`src/rtl/vga_timing_ctrl.sv`:
```
// -----------------------------------------------------------------------------
// vga_timing_ctrl
//
// Generates the VGA raster timing for a single pixel-clock domain. Two phase
// FSMs (horizontal and vertical) step through ACTIVE -> FRONT PORCH -> SYNC ->
// BACK PORCH. Each FSM keeps a counter that runs 0..len-1 inside the current
// phase. The vertical FSM advances only on the last back-porch pixel of a line.
//
// All outputs are Moore decodes of the state/counter registers. de_o, eol_o
// and eof_o are also gated by enable_i, so a frozen raster shows no video.
//
// Ports:
//   clk_i      in   pixel clock
//   rst_ni     in   asynchronous reset, active-low
//   enable_i   in   advance raster; 0 freezes all state
//   hsync_o    out  horizontal sync (HSYNC_POL while in H SYNC phase)
//   vsync_o    out  vertical sync (VSYNC_POL while in V SYNC phase)
//   de_o       out  data enable (H and V ACTIVE, qualified by enable_i)
//   eol_o      out  strobe on last active pixel of every active line
//   eof_o      out  strobe on last active pixel of last active line
//   h_phase_o  out  H FSM state: 0 ACTIVE, 1 FP, 2 SYNC, 3 BP
//   v_phase_o  out  V FSM state, same encoding
// -----------------------------------------------------------------------------
module vga_timing_ctrl #(
   parameter int H_ACTIVE  = 640,
   parameter int H_FP      = 16,
   parameter int H_SYNC    = 96,
   parameter int H_BP      = 48,
   parameter int V_ACTIVE  = 480,
   parameter int V_FP      = 10,
   parameter int V_SYNC    = 2,
   parameter int V_BP      = 33,
   parameter bit HSYNC_POL = 1'b0,
   parameter bit VSYNC_POL = 1'b0
) (
   input  logic       clk_i,
   input  logic       rst_ni,
   input  logic       enable_i,
   output logic       hsync_o,
   output logic       vsync_o,
   output logic       de_o,
   output logic       eol_o,
   output logic       eof_o,
   output logic [1:0] h_phase_o,
   output logic [1:0] v_phase_o
);

   typedef enum logic [1:0] {
      PH_ACTIVE = 2'd0,
      PH_FP     = 2'd1,
      PH_SYNC   = 2'd2,
      PH_BP     = 2'd3
   } phase_e;

   function automatic int max4(input int a, input int b, input int c, input int d);
      int m_ab;
      int m_cd;
      m_ab = (a > b) ? a : b;
      m_cd = (c > d) ? c : d;
      return (m_ab > m_cd) ? m_ab : m_cd;
   endfunction

   // One spare bit above the largest phase length keeps len-1 well inside range.
   localparam int H_MAX = max4(H_ACTIVE, H_FP, H_SYNC, H_BP);
   localparam int V_MAX = max4(V_ACTIVE, V_FP, V_SYNC, V_BP);
   localparam int H_CW  = $clog2(H_MAX) + 1;
   localparam int V_CW  = $clog2(V_MAX) + 1;

   // A zero-length phase would make the FSM skip a phase; refuse to elaborate.
   if ((H_ACTIVE < 1) || (H_FP < 1) || (H_SYNC < 1) || (H_BP < 1) ||
       (V_ACTIVE < 1) || (V_FP < 1) || (V_SYNC < 1) || (V_BP < 1)) begin : g_bad_len
      $error("vga_timing_ctrl: every phase length parameter must be >= 1");
   end

   // Successor of a phase in raster order.
   function automatic phase_e next_phase(input phase_e ph);
      case (ph)
         PH_ACTIVE: return PH_FP;
         PH_FP:     return PH_SYNC;
         PH_SYNC:   return PH_BP;
         PH_BP:     return PH_ACTIVE;
         default:   return PH_ACTIVE;
      endcase
   endfunction

   // Terminal horizontal count of a phase (its length minus one).
   function automatic logic [H_CW-1:0] h_last_cnt(input phase_e ph);
      case (ph)
         PH_ACTIVE: return H_CW'(H_ACTIVE - 1);
         PH_FP:     return H_CW'(H_FP - 1);
         PH_SYNC:   return H_CW'(H_SYNC - 1);
         PH_BP:     return H_CW'(H_BP - 1);
         default:   return H_CW'(H_ACTIVE - 1);
      endcase
   endfunction

   // Terminal vertical count of a phase (its length minus one).
   function automatic logic [V_CW-1:0] v_last_cnt(input phase_e ph);
      case (ph)
         PH_ACTIVE: return V_CW'(V_ACTIVE - 1);
         PH_FP:     return V_CW'(V_FP - 1);
         PH_SYNC:   return V_CW'(V_SYNC - 1);
         PH_BP:     return V_CW'(V_BP - 1);
         default:   return V_CW'(V_ACTIVE - 1);
      endcase
   endfunction

   phase_e            h_phase_r;
   phase_e            h_phase_s;
   phase_e            v_phase_r;
   phase_e            v_phase_s;
   logic [H_CW-1:0]   h_cnt_r;
   logic [H_CW-1:0]   h_cnt_s;
   logic [V_CW-1:0]   v_cnt_r;
   logic [V_CW-1:0]   v_cnt_s;
   logic              h_last_s;
   logic              v_last_s;
   logic              line_end_s;
   logic              h_act_s;
   logic              v_act_s;
   logic              last_act_px_s;
   logic              last_act_ln_s;

   // State register for both phase FSMs and their in-phase counters.
   always_ff @(posedge clk_i or negedge rst_ni) begin
      if (!rst_ni) begin
         h_phase_r <= PH_ACTIVE;
         h_cnt_r   <= {H_CW{1'b0}};
         v_phase_r <= PH_ACTIVE;
         v_cnt_r   <= {V_CW{1'b0}};
      end else begin
         h_phase_r <= h_phase_s;
         h_cnt_r   <= h_cnt_s;
         v_phase_r <= v_phase_s;
         v_cnt_r   <= v_cnt_s;
      end
   end

   // Next-state logic: H steps every enabled cycle, V steps on the line's last pixel.
   always_comb begin
      h_phase_s  = h_phase_r;
      h_cnt_s    = h_cnt_r;
      v_phase_s  = v_phase_r;
      v_cnt_s    = v_cnt_r;
      h_last_s   = (h_cnt_r == h_last_cnt(h_phase_r));
      v_last_s   = (v_cnt_r == v_last_cnt(v_phase_r));
      line_end_s = enable_i && (h_phase_r == PH_BP) && h_last_s;

      if (enable_i) begin
         if (h_last_s) begin
            h_cnt_s   = {H_CW{1'b0}};
            h_phase_s = next_phase(h_phase_r);
         end else begin
            h_cnt_s   = h_cnt_r + H_CW'(1);
            h_phase_s = h_phase_r;
         end
      end else begin
         h_cnt_s   = h_cnt_r;
         h_phase_s = h_phase_r;
      end

      // line_end_s already implies enable_i, so a frozen raster never moves V.
      if (line_end_s) begin
         if (v_last_s) begin
            v_cnt_s   = {V_CW{1'b0}};
            v_phase_s = next_phase(v_phase_r);
         end else begin
            v_cnt_s   = v_cnt_r + V_CW'(1);
            v_phase_s = v_phase_r;
         end
      end else begin
         v_cnt_s   = v_cnt_r;
         v_phase_s = v_phase_r;
      end
   end

   // Output decode straight from the registers; video strobes gated by enable_i.
   always_comb begin
      h_act_s       = (h_phase_r == PH_ACTIVE);
      v_act_s       = (v_phase_r == PH_ACTIVE);
      last_act_px_s = h_act_s && (h_cnt_r == H_CW'(H_ACTIVE - 1));
      last_act_ln_s = (v_cnt_r == V_CW'(V_ACTIVE - 1));

      hsync_o   = (h_phase_r == PH_SYNC) ? HSYNC_POL : ~HSYNC_POL;
      vsync_o   = (v_phase_r == PH_SYNC) ? VSYNC_POL : ~VSYNC_POL;
      de_o      = enable_i && h_act_s && v_act_s;
      eol_o     = enable_i && last_act_px_s && v_act_s;
      eof_o     = enable_i && last_act_px_s && v_act_s && last_act_ln_s;
      h_phase_o = h_phase_r;
      v_phase_o = v_phase_r;
   end

endmodule

```
`config.mk`:
```
export PLATFORM = asap7
export DESIGN_NAME = vga_timing_ctrl
export DESIGN_NICKNAME = d
export VERILOG_FILES = /design/src/rtl/vga_timing_ctrl.sv
export SDC_FILE = /design/constraint.sdc
export NUM_CORES = 1
export LEC_CHECK = 0
export BUFFER_PORTS_ARGS = -buffer_cell BUFx2_ASAP7_75t_R
export CORE_MARGIN = 1.5
export CORE_UTILIZATION = 40
export CORNER = BC
export CTS_CLUSTER_SIZE = 30
export DETAILED_ROUTE_END_ITERATION = 7
export SYNTH_ARGS = -nofsm -noshare
export SYNTH_HDL_FRONTEND = slang
export SYNTH_SLANG_ARGS = --single-unit
```
`constraint.sdc`:
```
# times in ps, capacitances in fF
create_clock -name clk_i -period 320 [get_ports clk_i]
set_clock_uncertainty 10 [all_clocks]
set_input_delay 48 -clock clk_i [delete_from_list [all_inputs] [get_ports clk_i]]
set_output_delay 48 -clock clk_i [all_outputs]
set_load 1 [all_outputs]
```
==> metrics.cfg, run 1 <==
[die]
io_pins = 12
core_um2 = 57.97
die_w_um = 10.68
floorplan.initialDensity = 0.4072
num_rows = 28
die_h_um = 10.68
overall_die_area_um2 = 114.1

[pwr]
total_leakage_power_uw = 0.01480
power_frac_seq = 0.524
p_sw_frac = 0.3576
vdd_drop_max_uv = 2375
combinationalPowerShare = 0.327
power.density_cell_area_nw_per_um2 = 13130
power.switching_uw = 125.5
share_clk_of_total_power = 0.149
internal-power_uw = 225.5

[routing]
m3_wirelength_um = 212
detailed_route_vias_per_instance = 6.231
wire_length_per_cell_um = 1.588
m2Wirelength_um = 159
count_of_antenna_violating_nets_left_after_detailed_routing = 0
drc = 0
detailroute.via_count = 1589
drt_iter0_markers = 51
detailroute.wirelength.m4_um = 26
wirelength_um = 405
dr.pass1.iters = 2

[logic_synthesis]
synth-async-reset-ratio = 1.000
synth-main-ff-cell = DFFASRHQNx1_ASAP7_75t_R
netlist.top_cell.by_area = DFFASRHQNx1_ASAP7_75t_R
yosysMostFrequentCell = DFFASRHQNx1_ASAP7_75t_R
top_cells_by_instance_count_after_synthesis = DFFASRHQNx1_ASAP7_75t_R, INVx1_ASAP7_75t_R, NOR2x1_ASAP7_75t_R
synth_seq_cells = 25
post-synth-top-area-fraction = 0.4015
synth_seq_area_share = 0.4015
synth_cell_types = 31
synth_area_leaders = DFFASRHQNx1_ASAP7_75t_R, XNOR2x2_ASAP7_75t_R, NOR2x1_ASAP7_75t_R
mappedNetlistArea_um2 = 23.61
synth.yosys.warnings = 1
postSynthCellCount = 168
postSynthAreaPerCell_um2 = 0.1405

[clock_tree]
clock-sinks = 25
cts_hold_buffers = 0
post_cts_resized = 0
clkTransAtPathRegs_ps = 32
cts_setup_buffers = 0
insertion_delay_ps = 37
root_buffer = BUFx2_ASAP7_75t_R
tritoncts = done
h-tree-depth = 1
cts_buffer_depth = 2
cts-buffers-inserted = 3

[worst_setup_path]
r2r_setup_slack_ps = 65
path_max_fanout = 8
setup.worst_path.start_class = register
r2r-end = v_cnt_r[9]
worstSetupPathType = register to output pin
reg_to_reg_startpoint = h_cnt_r[0]
cp-end-kind = output pin
critical_path_arrival_ps = 220
ff2ff_path_depth = 5
cp.required_ps = 262

[placed_design]
place.port_buffers = 11
gpl.final_weighted_congestion = 0.5128
hpwlAfterDp_um = 311.9
placedInstanceArea_um2 = 26.45

[cells_and_area]
n_antenna_cell = 0
final_layout_size_suffix_gt1_frac = 0.2462
layout.cell_area.non_filler_um2 = 26.74
finish.net_count = 203
layout-area-overhead-vs-synth_pct = 13.28

[timing]
worst_slew_margin_rel = 0.6049
layout_min_cycle_time_ps = 278.2
tightestPinTransition_ps = 126.4
report.final.hold_viol_count = 0
final_min_period_over_clock_period = 0.8693
grt_setup_unrepaired = false
report.final.setup_viol = 0
fmaxAchievable_mhz = 3595
final_max_slew_viol_count = 0
timing.setup.tns_ps = 0

[grt]
grt_first_pass_wirelength_um = 674
pin_count_of_the_biggest_net_entering_global_routing = 26
groute.usage.overall = 0.04500
grt_pass1_vias = 1461
grt_overflow = 0

[hold_path]
hold_path.class = primary input to async pin

[outcome]
outcome = finished, final reports clean

[run]
drv_cap = 0

## logic make-up after synthesis
family                    Yosys count  share of synthesized area
and+or+nand+nor                    80                     0.3230
buffers and inverters              27                    0.06485
DFF                                25                     0.4015
AOI/OAI and AO/OA                  21                     0.1118
xor gates and xnor gates           14                    0.09697
other                               1                   0.001853
## cell type report
type	count	area (µm²)
clock buffer	4	0.2916
fill	309	31.23
inverter	18	0.8019
multi-input combinational	115	12.55
sequential	25	9.477
tap	56	1.633
tie	25	1.094
timing repair buffer	12	0.8894
## worst max-delay path by stage
stage,cells after the start,end,startpoint,slack [ps]
floorplan,6,v_cnt_r[9],h_cnt_r[0],99
global placement,5,v_cnt_r[9],h_cnt_r[0],72
detailed placement,5,v_cnt_r[9],h_cnt_r[0],69
CTS,4,eof_o,v_phase_o[0],42
global route,4,eof_o,v_phase_o[0],36
finish,5,eof_o,h_cnt_r[5],42
## sequential cells by signal, indices dropped and copies added, names as in the netlist
signal and count:
h_cnt_r 11, h_phase_o 2, v_cnt_r 10, v_phase_o 2
## worst max-delay path, stage by stage, from the launching register on
cell and delay, ps:
DFFASRHQNx1_ASAP7_75t_R 65, OR3x1_ASAP7_75t_R 30, INVx1_ASAP7_75t_R 7, AND5x1_ASAP7_75t_R 33, AND5x1_ASAP7_75t_R 31, BUFx2_ASAP7_75t_R 15
## stage by stage
stage | instances | power (µW) | setup WS [ps] | hold WS, ps | util
finish | 255 | 351.0 | 41.82 | 7.219 | 0.4613
global route | 255 | 362.7 | 36.43 | 8.235 | 0.4613
CTS | 255 | 353.0 | 41.51 | 8.073 | 0.4613
detailed placement | 251 | 301.3 | 68.52 | 36.90 | 0.4562
global placement | 251 | 300.2 | 72.49 | 36.49 | 0.4562
floorplan | 192 | 286.8 | 99.18 | 21.10 | -
## cell usage in the layout (no fill, tap or decap), types with 2 or more instances in the layout
cell and count:
OA21x2_ASAP7_75t_R 3, OR3x1_ASAP7_75t_R 14, AND4x1_ASAP7_75t_R 6, OR2x2_ASAP7_75t_R 3
AOI211x1_ASAP7_75t_R 4, OA211x2_ASAP7_75t_R 4, AND2x2_ASAP7_75t_R 7, DFFASRHQNx1_ASAP7_75t_R 25
NOR2x1_ASAP7_75t_R 15, NAND2x1_ASAP7_75t_R 8, AND3x1_ASAP7_75t_R 12, TIEHIx1_ASAP7_75t_R 25
XNOR2x2_ASAP7_75t_R 10, XNOR2x1_ASAP7_75t_R 3, AO21x1_ASAP7_75t_R 4, OR3x4_ASAP7_75t_R 2
AND5x1_ASAP7_75t_R 4, BUFx2_ASAP7_75t_R 15, NAND3x1_ASAP7_75t_R 2, OR4x1_ASAP7_75t_R 4
INVx1_ASAP7_75t_R 17, OAI21x1_ASAP7_75t_R 3
## routing by layer
layer | up-vias | global-route usage | share of wire
M1 | 607 | - | -
M2 | 900 | 0.1018 | 0.39
M3 | 73 | 0.09438 | 0.52
M4 | 9 | 0.01112 | 0.064
M5 | 0 | 0.01003 | 0.015
M6 | 0 | 0 | 0
M7 | - | 0 | 0
## power groups by stage
stage,clock (µW),sequential (µW),combinational (µW)
floorplan,0,177,109
detailed placement,0,187,114
CTS,54.5,184,115
global route,56.4,186,120
global placement,0,186,114
finish,52.5,184,115
No activity file was read; power rests on OpenSTA's default activity.
==> run 2: changes to the inputs <==
--- a/config.mk
+++ b/config.mk
@@ -11,6 +11,7 @@
 export CORNER = BC
 export CTS_CLUSTER_SIZE = 30
 export DETAILED_ROUTE_END_ITERATION = 7
+export GPL_ROUTABILITY_DRIVEN = 0
 export SYNTH_ARGS = -nofsm -noshare
 export SYNTH_HDL_FRONTEND = slang
 export SYNTH_SLANG_ARGS = --single-unit
==> constraint.sdc (replaced) <==
# times in ps, capacitances in fF
create_clock -name clk_i -period 350 [get_ports clk_i]
set_clock_uncertainty 10 [all_clocks]
set_input_delay 52.5 -clock clk_i [delete_from_list [all_inputs] [get_ports clk_i]]
set_output_delay 52.5 -clock clk_i [all_outputs]
set_load 1 [all_outputs]
==> metrics.cfg, run 2 (synthesis gave the netlist of run 1 again) <==
[clock_tree]
h-tree-depth = 1  ; unchanged
post_cts_resized = 0  ; unchanged
cts_buffer_depth = 2  ; unchanged
cts_hold_buffers = 0  ; unchanged
insertion_delay_ps = 37  ; about the same
clkTransAtPathRegs_ps = 31  ; was 32 ps
tritoncts = done  ; unchanged
root_buffer = BUFx2_ASAP7_75t_R  ; unchanged
cts-buffers-inserted = 3  ; unchanged
clock-sinks = 25  ; unchanged
cts_setup_buffers = 0  ; unchanged

[routing]
detailed_route_vias_per_instance = 6.118  ; was 6.231
wirelength_um = 412  ; was 405 µm
dr.pass1.iters = 2  ; unchanged
count_of_antenna_violating_nets_left_after_detailed_routing = 0  ; unchanged
detailroute.via_count = 1554  ; was 1589
drc = 0  ; unchanged
wire_length_per_cell_um = 1.622  ; was 1.588 µm
drt_iter0_markers = 19  ; was 51

[cells_and_area]
final_core_util = 0.4598  ; was 0.4613
layout-area-overhead-vs-synth_pct = 12.91  ; was 13.28%
finish.cell_count_without_fillers = 254  ; was 255
reg_top3 = h_cnt_r (11), v_cnt_r (10)  ; unchanged
n_antenna_cell = 0  ; unchanged
register_with_the_most_flip_flops = h_cnt_r  ; unchanged
largest_reg_flops = 11  ; unchanged
final_layout_size_suffix_gt1_frac = 0.2424  ; was 0.2462
most_used_cells_in_the_layout_excluding_fill_and_tap_cells = DFFASRHQNx1_ASAP7_75t_R, TIEHIx1_ASAP7_75t_R, INVx1_ASAP7_75t_R, NOR2x1_ASAP7_75t_R, BUFx2_ASAP7_75t_R  ; unchanged
layout.cell_area.non_filler_um2 = 26.65  ; was 26.74 µm²
final.fill_count = 302  ; was 309
finish.net_count = 202  ; was 203

[timing]
fmaxAchievable_mhz = 3561
tightestPinTransition_ps = 132.1  ; was 126.4 ps
grt_setup_unrepaired = false  ; unchanged
report.final.setup_viol = 0  ; unchanged
post_route_hold_slack_ps = 12.41  ; was 7.219 ps
final_min_period_over_clock_period = 0.8023
final_max_slew_viol_count = 0  ; unchanged
layout_min_cycle_time_ps = 280.8
worst_slew_margin_rel = 0.5873  ; was 0.6049
timing.setup.tns_ps = 0  ; unchanged
report.final.hold_viol_count = 0  ; unchanged

[placed_design]
place_inst = 250  ; was 251
place.port_buffers = 11  ; unchanged
placedInstanceArea_um2 = 26.36  ; was 26.45 µm²
hpwlAfterDp_um = 317.5  ; was 311.9 µm

[hold_path]
hold_path.class = primary input to async pin  ; unchanged

[die]
overall_die_area_um2 = 114.1  ; unchanged
num_rows = 28  ; unchanged
die_w_um = 10.68  ; unchanged
die_h_um = 10.68  ; unchanged
io_pins = 12  ; unchanged
floorplan.initialDensity = 0.4072  ; unchanged
core_um2 = 57.97  ; unchanged

[grt]
grt_overflow = 0  ; unchanged
pin_count_of_the_biggest_net_entering_global_routing = 26  ; unchanged
grt_first_pass_wirelength_um = 696  ; was 674 µm
groute.usage.overall = 0.04664  ; was 0.04500
grt_pass1_vias = 1533  ; was 1461

[worst_setup_path]
path_max_fanout = 7  ; was 8
setup.worst_path.start_class = register  ; unchanged
worstSetupPathType = register to output pin  ; unchanged
cp.required_ps = 288  ; was 262 ps
cp-end-kind = output pin  ; unchanged
critical_path_arrival_ps = 218  ; was 220 ps

[outcome]
outcome = finished, final reports clean  ; unchanged

[pwr]
total_leakage_power_uw = 0.01470  ; was 0.01480 µW
power.density_cell_area_nw_per_um2 = 12040  ; was 13130 nW/µm²
vdd_drop_max_uv = 2146  ; was 2375 µV

[run]
drv_cap = 0  ; unchanged

==> run 2: cell types whose count changed in the layout (fill, tap and decap cells not counted), sizes merged <==
cell / change
BUF: -1
==> run 2: critical path, cell delays in order, from the launching register on <==
cell and delay (ps):
DFFASRHQNx1_ASAP7_75t_R 69, AND4x1_ASAP7_75t_R 33, AND5x1_ASAP7_75t_R 32, AND5x1_ASAP7_75t_R 31
BUFx2_ASAP7_75t_R 15
==> run 2: where the power goes <==
group	switching, µW	total, µW	internal [µW]
Sequential	36.5	168	132
Combinational	45.5	105	59.2
Clock	32.8	48.2	15.4
==> run 2: stage by stage <==
step                setup WS, ps  total power (µW)
floorplan                  129.2             262.2
global placement           100.6             274.7
detailed placement         98.03             276.1
CTS                        66.37             323.6
global route               62.44             331.8
finish                     69.19             320.9
==> run 2: worst paths after layout <==
check                               end  cells after the start  slack, ps    startpoint
setup / recovery                  eof_o                      4         69  v_phase_o[0]
hold / removal             v_phase_o[1]                      1         12        rst_ni
setup reg to reg             v_cnt_r[9]                      5         92    h_cnt_r[0]
hold reg to reg              v_cnt_r[9]                      1         38    v_cnt_r[9]
max in group asynchronous    h_cnt_r[3]                      1        298        rst_ni
min in group clk_i           h_cnt_r[0]                      2         23      enable_i
==> run 2: routing by layer <==
metal  part of all wire  up-vias  wire length, µm  track usage
M7                    0        -                0            0
M3                 0.53       68              218       0.1010
M2                 0.38      873              158       0.1011
M4                0.068        9               28      0.01184
M1                    -      604                -            -
M5                0.015        0                6      0.01077
M6                    0        0                0            0
==> run 2: final cells by class <==
type / count / area, µm² / share of cell area
tie: 25 / 1.094 / 0.04103
inverter: 18 / 0.8019 / 0.03009
timing repair buffer: 11 / 0.8019 / 0.03009
clock buffer: 4 / 0.2916 / 0.01094
sequential: 25 / 9.477 / 0.3556
multi-input combinational: 115 / 12.55 / 0.4710
tap: 56 / 1.633 / 0.06127
==> run 3: changes to the inputs <==
==> constraint.sdc (replaced) <==
# times in ps, capacitances in fF
create_clock -name clk_i -period 283 [get_ports clk_i]
set_clock_uncertainty 10 [all_clocks]
set_input_delay 42.45 -clock clk_i [delete_from_list [all_inputs] [get_ports clk_i]]
set_output_delay 42.45 -clock clk_i [all_outputs]
set_load 1 [all_outputs]
==> metrics.cfg, run 3 (synthesis gave the netlist of run 1 again) <==
[outcome]
outcome = finished, final reports clean  ; unchanged

[timing]
timing.setup.tns_ps = 0  ; unchanged
final_max_slew_viol_count = 0  ; unchanged
report.final.setup_viol = 0  ; unchanged
final_min_period_over_clock_period = 0.9510
fmaxAchievable_mhz = 3716
tightestPinTransition_ps = 83.21  ; was 132.1 ps
grt_setup_unrepaired = false  ; unchanged
layout_min_cycle_time_ps = 269.1
report.final.hold_viol_count = 0  ; unchanged
worst_slew_margin_rel = 0.7400  ; was 0.5873

[pwr]
share_clk_of_total_power = 0.148  ; was 0.150
total_leakage_power_uw = 0.01490  ; was 0.01470 µW
vdd_drop_max_uv = 2973  ; was 2146 µV
combinationalPowerShare = 0.327  ; was 0.326
power.switching_uw = 141.7  ; was 114.8 µW
internal-power_uw = 254.9  ; was 206.1 µW
power_frac_seq = 0.525  ; was 0.524
p_sw_frac = 0.3572  ; was 0.3576
power.density_cell_area_nw_per_um2 = 14780  ; was 12040 nW/µm²

[worst_setup_path]
setup.worst_path.start = h_cnt_r[0]  ; was v_phase_o[0]
ff2ff_path_depth = 6  ; was 5
reg_to_reg_startpoint = h_cnt_r[0]  ; unchanged
path_max_fanout = 4  ; was 7
r2r_setup_slack_ps = 54  ; was 92 ps
cp-endpoint = eof_o  ; unchanged
r2r-end = v_cnt_r[3]  ; was v_cnt_r[9]
cp.required_ps = 231  ; was 288 ps
setup.worst_path.start_class = register  ; unchanged
worstSetupPathType = register to output pin  ; unchanged
cp-end-kind = output pin  ; unchanged
critical_path_arrival_ps = 217  ; was 218 ps

[grt]
grt_overflow = 0  ; unchanged
grt_first_pass_wirelength_um = 710  ; was 696 µm
groute.usage.overall = 0.04771  ; was 0.04664
grt_pass1_vias = 1478  ; was 1533
pin_count_of_the_biggest_net_entering_global_routing = 26  ; unchanged

[clock_tree]
h-tree-depth = 1  ; unchanged
clkTransAtPathRegs_ps = 30  ; was 31 ps
cts_setup_buffers = 0  ; unchanged
insertion_delay_ps = 37  ; about the same
cts-buffers-inserted = 3  ; unchanged
clock-sinks = 25  ; unchanged
tritoncts = done  ; unchanged
root_buffer = BUFx2_ASAP7_75t_R  ; unchanged
cts_buffer_depth = 2  ; unchanged
cts_hold_buffers = 0  ; unchanged
post_cts_resized = 0  ; unchanged

[cells_and_area]
final.fill_count = 321  ; was 302
finish.net_count = 204  ; was 202
layout.cell_area.non_filler_um2 = 26.83  ; was 26.65 µm²
layout-area-overhead-vs-synth_pct = 13.65  ; was 12.91%
final_core_util = 0.4628  ; was 0.4598
register_with_the_most_flip_flops = h_cnt_r  ; unchanged
largest_reg_flops = 11  ; unchanged
reg_top3 = h_cnt_r (11), v_cnt_r (10)  ; unchanged
final_layout_size_suffix_gt1_frac = 0.2500  ; was 0.2424
n_antenna_cell = 0  ; unchanged
most_used_cells_in_the_layout_excluding_fill_and_tap_cells = DFFASRHQNx1_ASAP7_75t_R, TIEHIx1_ASAP7_75t_R, INVx1_ASAP7_75t_R, NOR2x1_ASAP7_75t_R, BUFx2_ASAP7_75t_R  ; unchanged

[routing]
wirelength_um = 423  ; was 412 µm
dr.pass1.iters = 2  ; unchanged
m3_wirelength_um = 216  ; was 218 µm
detailed_route_vias_per_instance = 6.199  ; was 6.118
m2Wirelength_um = 176  ; was 158 µm
drt_iter0_markers = 22  ; was 19
wire_length_per_cell_um = 1.652  ; was 1.622 µm
detailroute.via_count = 1587  ; was 1554
detailroute.wirelength.m4_um = 23  ; was 28 µm
drc = 0  ; unchanged
count_of_antenna_violating_nets_left_after_detailed_routing = 0  ; unchanged

[die]
num_rows = 28  ; unchanged
floorplan.initialDensity = 0.4072  ; unchanged
core_um2 = 57.97  ; unchanged
die_w_um = 10.68  ; unchanged
die_h_um = 10.68  ; unchanged
io_pins = 12  ; unchanged
overall_die_area_um2 = 114.1  ; unchanged

[placed_design]
placedInstanceArea_um2 = 26.54  ; was 26.36 µm²
place.port_buffers = 11  ; unchanged
hpwlAfterDp_um = 315.3  ; was 317.5 µm

[run]
drv_cap = 0  ; unchanged

[hold_path]
hold_path.class = primary input to async pin  ; unchanged

run 3: per-stage QoR:
step           hold WS (ps)  power (µW)  setup WS, ps  instances
2_1_floorplan         15.55       324.3         62.18        192
3_3_place_gp          35.31       339.9         59.76        252
3_5_place_dp          36.08       341.7         58.15        252
4_1_cts               3.915       399.6         12.14        256
5_1_grt               3.845       412.4         4.774        256
6_report              3.192       396.6         13.86        256
run 3: metal layers:
layer	GRT usage	share of wire	vias up
M1	-	-	608
M2	0.1125	0.42	901
M3	0.09630	0.51	69
M4	0.01220	0.054	9
M5	0.01003	0.012	0
M6	0	0	0
M7	0	0	-
run 3: worst max-delay path, cell delays in order (launching register included):
cell and delay [ps]:
DFFASRHQNx1_ASAP7_75t_R 56, NOR2x1_ASAP7_75t_R 14, AND3x1_ASAP7_75t_R 29, AND5x1_ASAP7_75t_R 34, AND5x1_ASAP7_75t_R 31, BUFx2_ASAP7_75t_R 15
run 3: power groups by stage:
stage                     combinational (µW)  sequential, µW  clock [µW]
after floorplan                          124             201           0
after global placement                   129             211           0
after detailed placement                 130             212           0
after CTS                                131             208        61.0
after global routing                     137             212        64.3
final                                    130             208        58.8
run 3: cell type report:
class                      count  area (µm²)  area share
inverter                      18      0.8019     0.02989
sequential                    25       9.477      0.3533
clock buffer                   4      0.2916     0.01087
tap                           56       1.633     0.06087
tie                           25       1.094     0.04076
multi-input combinational    115       12.55      0.4679
timing repair buffer          13      0.9769     0.03641
run 3: worst min-delay path by stage:
stage,startpoint,endpoint,cells after the start
floorplan,rst_ni,h_cnt_r[0],0
global placement,v_cnt_r[9],v_cnt_r[9],1
detailed placement,v_cnt_r[9],v_cnt_r[9],1
CTS,rst_ni,v_phase_o[1],1
global route,rst_ni,h_cnt_r[5],1
finish,rst_ni,v_phase_o[1],1
